$ cat src/rtl/fpu_addsub_seq.sv
// fpu_addsub_seq: issues one FP16 add/sub at a time to an external Add_Sub unit,
// waits LATENCY cycles, then holds the tagged result until the consumer takes it.
module fpu_addsub_seq #(
  parameter int LATENCY = 1,
  parameter int TAG_W = 4
) (
  input  logic             clk_i,
  input  logic             rst_i,
  input  logic             in_valid_i,
  output logic             in_ready_o,
  input  logic             in_op_i,
  input  logic [15:0]      in_a_i,
  input  logic [15:0]      in_b_i,
  input  logic [TAG_W-1:0] in_tag_i,
  output logic             add_op_o,
  output logic [15:0]      add_a_o,
  output logic [15:0]      add_b_o,
  input  logic [15:0]      add_c_i,
  output logic             out_valid_o,
  input  logic             out_ready_i,
  output logic [15:0]      out_c_o,
  output logic [TAG_W-1:0] out_tag_o,
  output logic             busy_o,
  output logic [15:0]      ops_cnt_o
);
  typedef enum logic [1:0] {IDLE, EXEC, RESP} state_t;
  localparam logic [2:0] CNT_INIT = 3'(LATENCY - 1);
  state_t state_q, state_d;
  logic [2:0] cnt_q, cnt_d;
  logic op_q, op_d;
  logic [15:0] a_q, a_d, b_q, b_d, c_q, c_d, ops_cnt_q, ops_cnt_d;
  logic [TAG_W-1:0] tag_q, tag_d;
  logic accept, resp_hs, done;
  always_comb begin
    resp_hs = state_q == RESP && out_ready_i;
    in_ready_o = !rst_i && (state_q == IDLE || resp_hs);
    accept = in_valid_i && in_ready_o;
    done = state_q == EXEC && cnt_q == 3'd0;
    state_d = accept ? EXEC : resp_hs ? IDLE : done ? RESP : state_q;
    cnt_d = accept ? CNT_INIT : (state_q == EXEC && !done) ? cnt_q - 3'd1 : cnt_q;
    op_d = accept ? in_op_i : op_q;
    a_d = accept ? in_a_i : a_q;
    b_d = accept ? in_b_i : b_q;
    tag_d = accept ? in_tag_i : tag_q;
    c_d = done ? add_c_i : c_q;
    ops_cnt_d = ops_cnt_q + 16'(resp_hs);
  end
  always_ff @(posedge clk_i) begin
    if (rst_i) begin
      state_q <= IDLE;
      cnt_q <= '0;
      op_q <= 1'b0;
      a_q <= '0;
      b_q <= '0;
      tag_q <= '0;
      c_q <= '0;
      ops_cnt_q <= '0;
    end else begin
      state_q <= state_d;
      cnt_q <= cnt_d;
      op_q <= op_d;
      a_q <= a_d;
      b_q <= b_d;
      tag_q <= tag_d;
      c_q <= c_d;
      ops_cnt_q <= ops_cnt_d;
    end
  end
  assign add_op_o = op_q;
  assign add_a_o = a_q;
  assign add_b_o = b_q;
  assign out_valid_o = state_q == RESP;
  assign out_c_o = c_q;
  assign out_tag_o = tag_q;
  assign busy_o = state_q != IDLE;
  assign ops_cnt_o = ops_cnt_q;
endmodule

$ cat config.mk
export PLATFORM = ihp-sg13g2
export DESIGN_NAME = fpu_addsub_seq
export DESIGN_NICKNAME = d
export VERILOG_FILES = /design/src/rtl/fpu_addsub_seq.sv
export SDC_FILE = /design/constraint.sdc
export NUM_CORES = 1
export LEC_CHECK = 0
export BUFFER_PORTS_ARGS = -buffer_cell sg13g2_buf_2
export CELL_PAD_IN_SITES_DETAIL_PLACEMENT = 1
export CELL_PAD_IN_SITES_GLOBAL_PLACEMENT = 2
export CORE_MARGIN = 22
export CORE_UTILIZATION = 30
export CTS_CLUSTER_DIAMETER = 40
export DETAILED_ROUTE_END_ITERATION = 12
export MAX_ROUTING_LAYER = Metal4
export PLACE_DENSITY = 0.73
export SLEW_MARGIN = 20
export SYNTH_ARGS = -nofsm -noshare
export SYNTH_HDL_FRONTEND = slang
export SYNTH_SLANG_ARGS = --single-unit
$ cat constraint.sdc
create_clock -name clk_i -period 1.8 [get_ports clk_i]
set_input_delay 0.18 -clock clk_i [delete_from_list [all_inputs] [get_ports clk_i]]
set_output_delay 0.18 -clock clk_i [all_outputs]
set_load 0.03 [all_outputs]
==> results of run 1 <==
==> layout by cell type (no fill, tap or decap) <==
master and n:
nand4_1 4, nand3_1 6, buf_2 130, or4_1 1, and4_1 2, buf_16 16, nor2b_2 1, nor4_2 2
o21ai_1 44, or2_2 1, inv_1 11, a21oi_1 25, buf_1 31, or3_1 5, a21o_1 1, nor3_1 7
nand2b_2 1, nand2_1 75, nor2_1 13, mux2_1 2, or2_1 1, xnor2_1 1, and2_1 3, dfrbpq_1 74
nand2b_1 38, xor2_1 7, or3_2 1, nor2b_1 4, tiehi 74, buf_8 2
==> routing by layer <==
metal / track usage (%) / vias to the layer above / share of wire [%]
Metal5: - / - / 0
Metal4: 0 / 0 / 0.27
Metal3: 9.45 / 8 / 46
Metal2: 14.0 / 1229 / 53
Metal1: - / 1604 / -
==> worst min-delay path, stage by stage <==
cell	delay [ns]
buf_2	0.06
nand2_1	0.03
o21ai_1	0.04
==> logic make-up after synthesis <==
logic type / after synthesis / share of synthesized area, %
AO/OA/AOI/OAI: 70 / 10.5
XOR/XNOR: 8 / 1.91
buffers and inverters: 27 / 3.82
flip-flops: 74 / 59.7
multiplexers: 2 / 0.597
other: 1 / 0.119
AND/OR/NAND/NOR: 165 / 23.4
==> report_power, final <==
group | internal [mW] | switching (mW) | total, mW
clock | 1.34 | 0.553 | 1.89
combinational | 0.168 | 0.277 | 0.445
sequential | 2.37 | 0.0408 | 2.41
==> cell type report <==
class	count	area [um^2]
flip-flops and latches	74	3630
clock inverters	6	32.7
inverters	5	27.2
tie cells	74	537
multi-input cells	245	2210
clock buffers	17	749
fillers	1413	11300
repair buffers	162	1430
==> how the worst max path moves through the flow <==
| stage | cells past startpoint | slack [ns] | start | to |
|---|---|---|---|---|
| floorplan | 4 | 0.66 | state_q[1] | ops_cnt_o[15] |
| global placement | 5 | 0.58 | state_q[1] | ops_cnt_o[15] |
| detailed placement | 6 | 0.53 | out_ready_i | ops_cnt_o[9] |
| CTS | 5 | 0.54 | state_q[1] | ops_cnt_o[15] |
| global route | 5 | 0.40 | state_q[1] | ops_cnt_o[15] |
| finish | 5 | 0.55 | ops_cnt_o[3] | ops_cnt_o[10] |
==> metrics by stage <==
stage / setup WS (ns) / cell area [um^2]
after floorplan: 0.657 / 6610
after global placement: 0.578 / 7830
after detailed placement: 0.531 / 7830
after CTS: 0.539 / 8610
after global routing: 0.403 / 8610
final: 0.550 / 8610
==> flip-flops by register name, summed over array words and instances, names as in the netlist <==
register,count
add_a_o,16
add_b_o,16
ops_cnt_o,16
out_c_o,16
out_tag_o,4
cnt_q,3
state_q,2
add_op_o,1
==> impl_metrics.py, run 1 <==
metrics = {
    "clocking": {
        "clk-insertion-delay-late_ns": 0.29,
        "numClockSinks": 74,
        "clk_path_buf_depth": 2,
        "path_clk_slew_ns": 0.03,
        "postCtsSetupBuffers": 0,
        "cts_resized": 0,
        "numCtsBuffers": 17,
        "cts_max_level": 4,
        "cts_hold_buffers": 0,
        "cts_tree": "done",
        "root_buffer": "buf_8",
    },
    "detailed_routing": {
        "vias": 2841,
        "drt-metal2-wl_um": 7580,
        "drt-vias-per-instance": 4.87,
        "ant_nets": 0,
        "drt_iter0_markers": 88,
        "route.metal3.wl_um": 6620,
        "routed_wl_um": 14200,
        "drtPass1Iterations": 4,
        "routed-wl-metal4_um": 38,
        "wl_per_cell_um": 24.4,
        "drc": 0,
    },
    "logic_synthesis": {
        "seq_area_frac_synth_pct": 59.7,
        "synth.cell_area_um2": 6080,
        "postSynthAreaPerCell_um2": 17.5,
        "yosysTopAreaCellShare_pct": 59.7,
        "synth.most_common_cell": "nand2_1",
        "synth_top_area_cell": "dfrbpq_1",
        "synth-seq-cells": 74,
        "synth_warnings": 1,
        "netlist_top_cells_count": "nand2_1, dfrbpq_1, o21ai_1, nand2b_1, a21oi_1",
        "synth_cell_types": 29,
        "synth.top_cells.by_area": "dfrbpq_1, nand2_1, o21ai_1, nand2b_1, a21oi_1",
        "synthCells": 347,
        "synthFlopType": "dfrbpq_1",
    },
    "min_path": {
        "holdPathStages": 3,
        "hold_end": "add_a_o[6]",
        "min_path_type": "primary input to flop",
        "worstHoldStart": "in_a_i[6]",
    },
    "finish": {
        "fin_nets": 636,
        "utilization_pct": 43.3,
        "synthToLayoutAreaGrowth_pct": 41.7,
        "drive_above_1_share_pct": 26.4,
        "fin_cells": 583,
        "antenna_cells": 0,
    },
    "timing": {
        "drv_slew": 0,
        "rsz0062_at_grt": "no",
        "slew_headroom_pct": 90.6,
        "fin_hold_ws_ns": 0.0505,
        "fin_crit_ns": 1.25,
        "hold_viol_final": 0,
        "period_share_pct": 69.5,
        "tightest_slew_ns": 0.236,
        "setup_tns_ns": 0,
        "clock_skew_ns": 0.00348,
        "max_freq_ghz": 0.800,
        "drv_fanout": 1,
        "setup_viol": 0,
    },
    "place": {
        "io_buffers": 128,
        "place_inst": 560,
        "routabilityCongestion": 0.700,
        "place_hpwl_um": 11900,
    },
    "critical_path": {
        "critPathArrivalTime_ns": 1.41,
        "slowest_stage": "nand4_1",
        "required_ns": 1.96,
        "reg2reg_depth": 5,
        "cp_top_family": "simple AND/OR/NAND/NOR gates",
        "crit_fanout": 8,
        "cp_num_buf_inv": 1,
        "rrSetupSlack_ns": 0.55,
        "critPathCaptureType": "flop",
        "worstSetupStartpointType": "flop",
        "rr_startpoint": "ops_cnt_o[3]",
        "crit_type": "flop to flop",
        "r2r_end": "ops_cnt_o[10]",
        "slowest_delay_ns": 0.24,
        "cp_cell_sequence": "and4_1 -> nand4_1 -> buf_1 -> or3_1 -> a21oi_1",
    },
    "outcome": {
        "violations": "fanout limit",
        "status": "finished with violations",
    },
    "floorplanning": {
        "rows": 37,
        "start_util_pct": 30.6,
        "ioPinCount": 129,
        "n_tap_cell": 0,
        "dieArea_um2": 34700,
        "fp.dieW_um": 186,
        "core-area_um2": 19900,
        "die_y_um": 186,
    },
    "pwr": {
        "power_density_nw_per_um2": 551,
        "vdd_drop_max_uv": 9100,
        "leakage_nw": 700,
        "power_mw": 4.74,
    },
    "grt": {
        "grt_pass1_vias": 3242,
        "grt_antenna_before_repair": 0,
        "grt_pass1_wl_um": 21900,
        "grt_start_max_net_pins": 17,
        "gr-total-overflow": 0,
        "track_usage_pct": 7.96,
    },
    "run": {
        "maxCapViolCount": 0,
    },
}
No activity file was read; power rests on OpenSTA's default activity.
==> run 2, diff against run 1 <==
clock period = 1.2 ns   (was 1.8 ns; I/O delays follow)
==> impl_metrics.py, run 2 (synthesis results as in run 1) <==
metrics = {
    "clocking": {
        "root_buffer": "buf_8",
        "path_clk_slew_ns": 0.03,
        "clk_path_buf_depth": 2,
        "cts_max_level": 4,
        "numClockSinks": 74,
        "clk-insertion-delay-late_ns": 0.29,
        "numCtsBuffers": 17,
        "cts_tree": "done",
    },
    "detailed_routing": {
        "ant_nets": 0,
        "drt_iter0_markers": 92,
        "drt-vias-per-instance": 4.75,
        "drtPass1Iterations": 4,
        "wl_per_cell_um": 23.7,
        "vias": 3040,
        "routed_wl_um": 15200,
        "drc": 0,
    },
    "min_path": {
        "min_path_type": "primary input to flop",
    },
    "critical_path": {
        "required_ns": 1.36,
        "crit_fanout": 8,
        "cp_num_buf_inv": 1,
        "critPathCaptureType": "flop",
        "cp_top_family": "simple AND/OR/NAND/NOR gates",
        "slowest_stage": "dfrbpq_1",
        "worstSetupStartpointType": "flop",
        "cp_cell_sequence": "and4_1 -> nand4_1 -> buf_2 -> or3_1 -> a21oi_1",
        "crit_type": "flop to flop",
        "critPathArrivalTime_ns": 1.24,
        "slowest_delay_ns": 0.22,
    },
    "grt": {
        "grt_start_max_net_pins": 17,
        "track_usage_pct": 8.35,
        "grt_pass1_vias": 3478,
        "grt_pass1_wl_um": 23100,
        "grt_antenna_before_repair": 0,
        "gr-total-overflow": 0,
    },
    "timing": {
        "drv_slew": 0,
        "rsz0062_at_grt": "no",
        "hold_viol_final": 0,
        "setup_viol": 0,
        "clock_skew_ns": 0.00250,
        "slew_headroom_pct": 92.1,
        "tightest_slew_ns": 0.198,
        "fin_crit_ns": 1.08,
        "period_share_pct": 90.1,
        "drv_fanout": 1,
        "max_freq_ghz": 0.925,
        "setup_tns_ns": 0,
    },
    "finish": {
        "fin_nets": 693,
        "final_cell_mix": "buf_2, nand2_1, dfrbpq_1, tiehi, dlygate4sd3_1",
        "synthToLayoutAreaGrowth_pct": 56.3,
        "final_common_cell": "buf_2",
        "drive_above_1_share_pct": 25.5,
        "antenna_cells": 0,
    },
    "outcome": {
        "violations": "fanout limit",
        "status": "finished with violations",
    },
    "floorplanning": {
        "core-area_um2": 19900,
        "die_y_um": 186,
        "dieArea_um2": 34700,
        "fp.dieW_um": 186,
        "ioPinCount": 129,
        "start_util_pct": 30.6,
        "rows": 37,
        "n_tap_cell": 0,
    },
    "pwr": {
        "vdd_drop_max_uv": 4180,
        "power_mw": 7.23,
        "leakage_nw": 657,
        "power_density_nw_per_um2": 762,
    },
    "place": {
        "io_buffers": 128,
        "routabilityCongestion": 0.700,
        "place_hpwl_um": 11700,
    },
    "run": {
        "maxCapViolCount": 0,
    },
}
[run 2: path summary, 6_finish.rpt]
check	from	to	slack (ns)	cells past startpoint
worst min register to register	out_c_o[9]	out_c_o[9]	0.30	2
worst max-delay path	ops_cnt_o[3]	ops_cnt_o[13]	0.12	5
worst min-delay path	in_a_i[2]	add_a_o[2]	0.02	3
worst max register to register	ops_cnt_o[3]	ops_cnt_o[13]	0.12	5
[run 2: per-layer routing]
layer,wire length [um],track usage [%]
Metal5,0,-
Metal4,24,0
Metal2,8490,15.2
Metal3,6660,9.49
[run 2: what timing repair did]
action                                  in CTS  in global routing
gates resized for setup                      0                  5
setup buffers                                0                  2
hold buffers                                50                  1
endpoints found under the hold margin       50                  1
endpoints found under the setup margin       0                 15
[run 2: layout make-up]
cell class	count	area [um^2]
tie cells	74	537
multi-input cells	245	2210
clock buffers	17	749
flip-flops and latches	74	3630
inverters	5	27.2
fillers	1373	10400
repair buffers	219	2310
clock inverters	6	32.7
[run 2: metrics by stage]
stage / hold slack [ns] / cells / utilization [%] / worst slack (ns) / area (um^2)
after global routing: 0.0135 / 640 / 47.8 / 0.00158 / 9490
after CTS: 0.000282 / 637 / 47.6 / 0.0354 / 9450
after detailed placement: 0.286 / 564 / 39.5 / 0.0863 / 7860
after floorplan: 0.216 / 420 / - / 0.0567 / 6610
final: 0.0165 / 640 / 47.8 / 0.118 / 9490
after global placement: 0.280 / 564 / 39.5 / 0.115 / 7860
[run 2: power by group]
part | total (mW) | internal [mW] | switching, mW
sequential | 3.61 | 3.55 | 0.0603
combinational | 0.784 | 0.348 | 0.435
clock | 2.84 | 2.01 | 0.830
total | 7.23 | 5.91 | 1.33
[run 2: tightest hold or removal path, stage by stage]
cell and delay, ns:
buf_2 0.06, nand2_1 0.04, o21ai_1 0.05
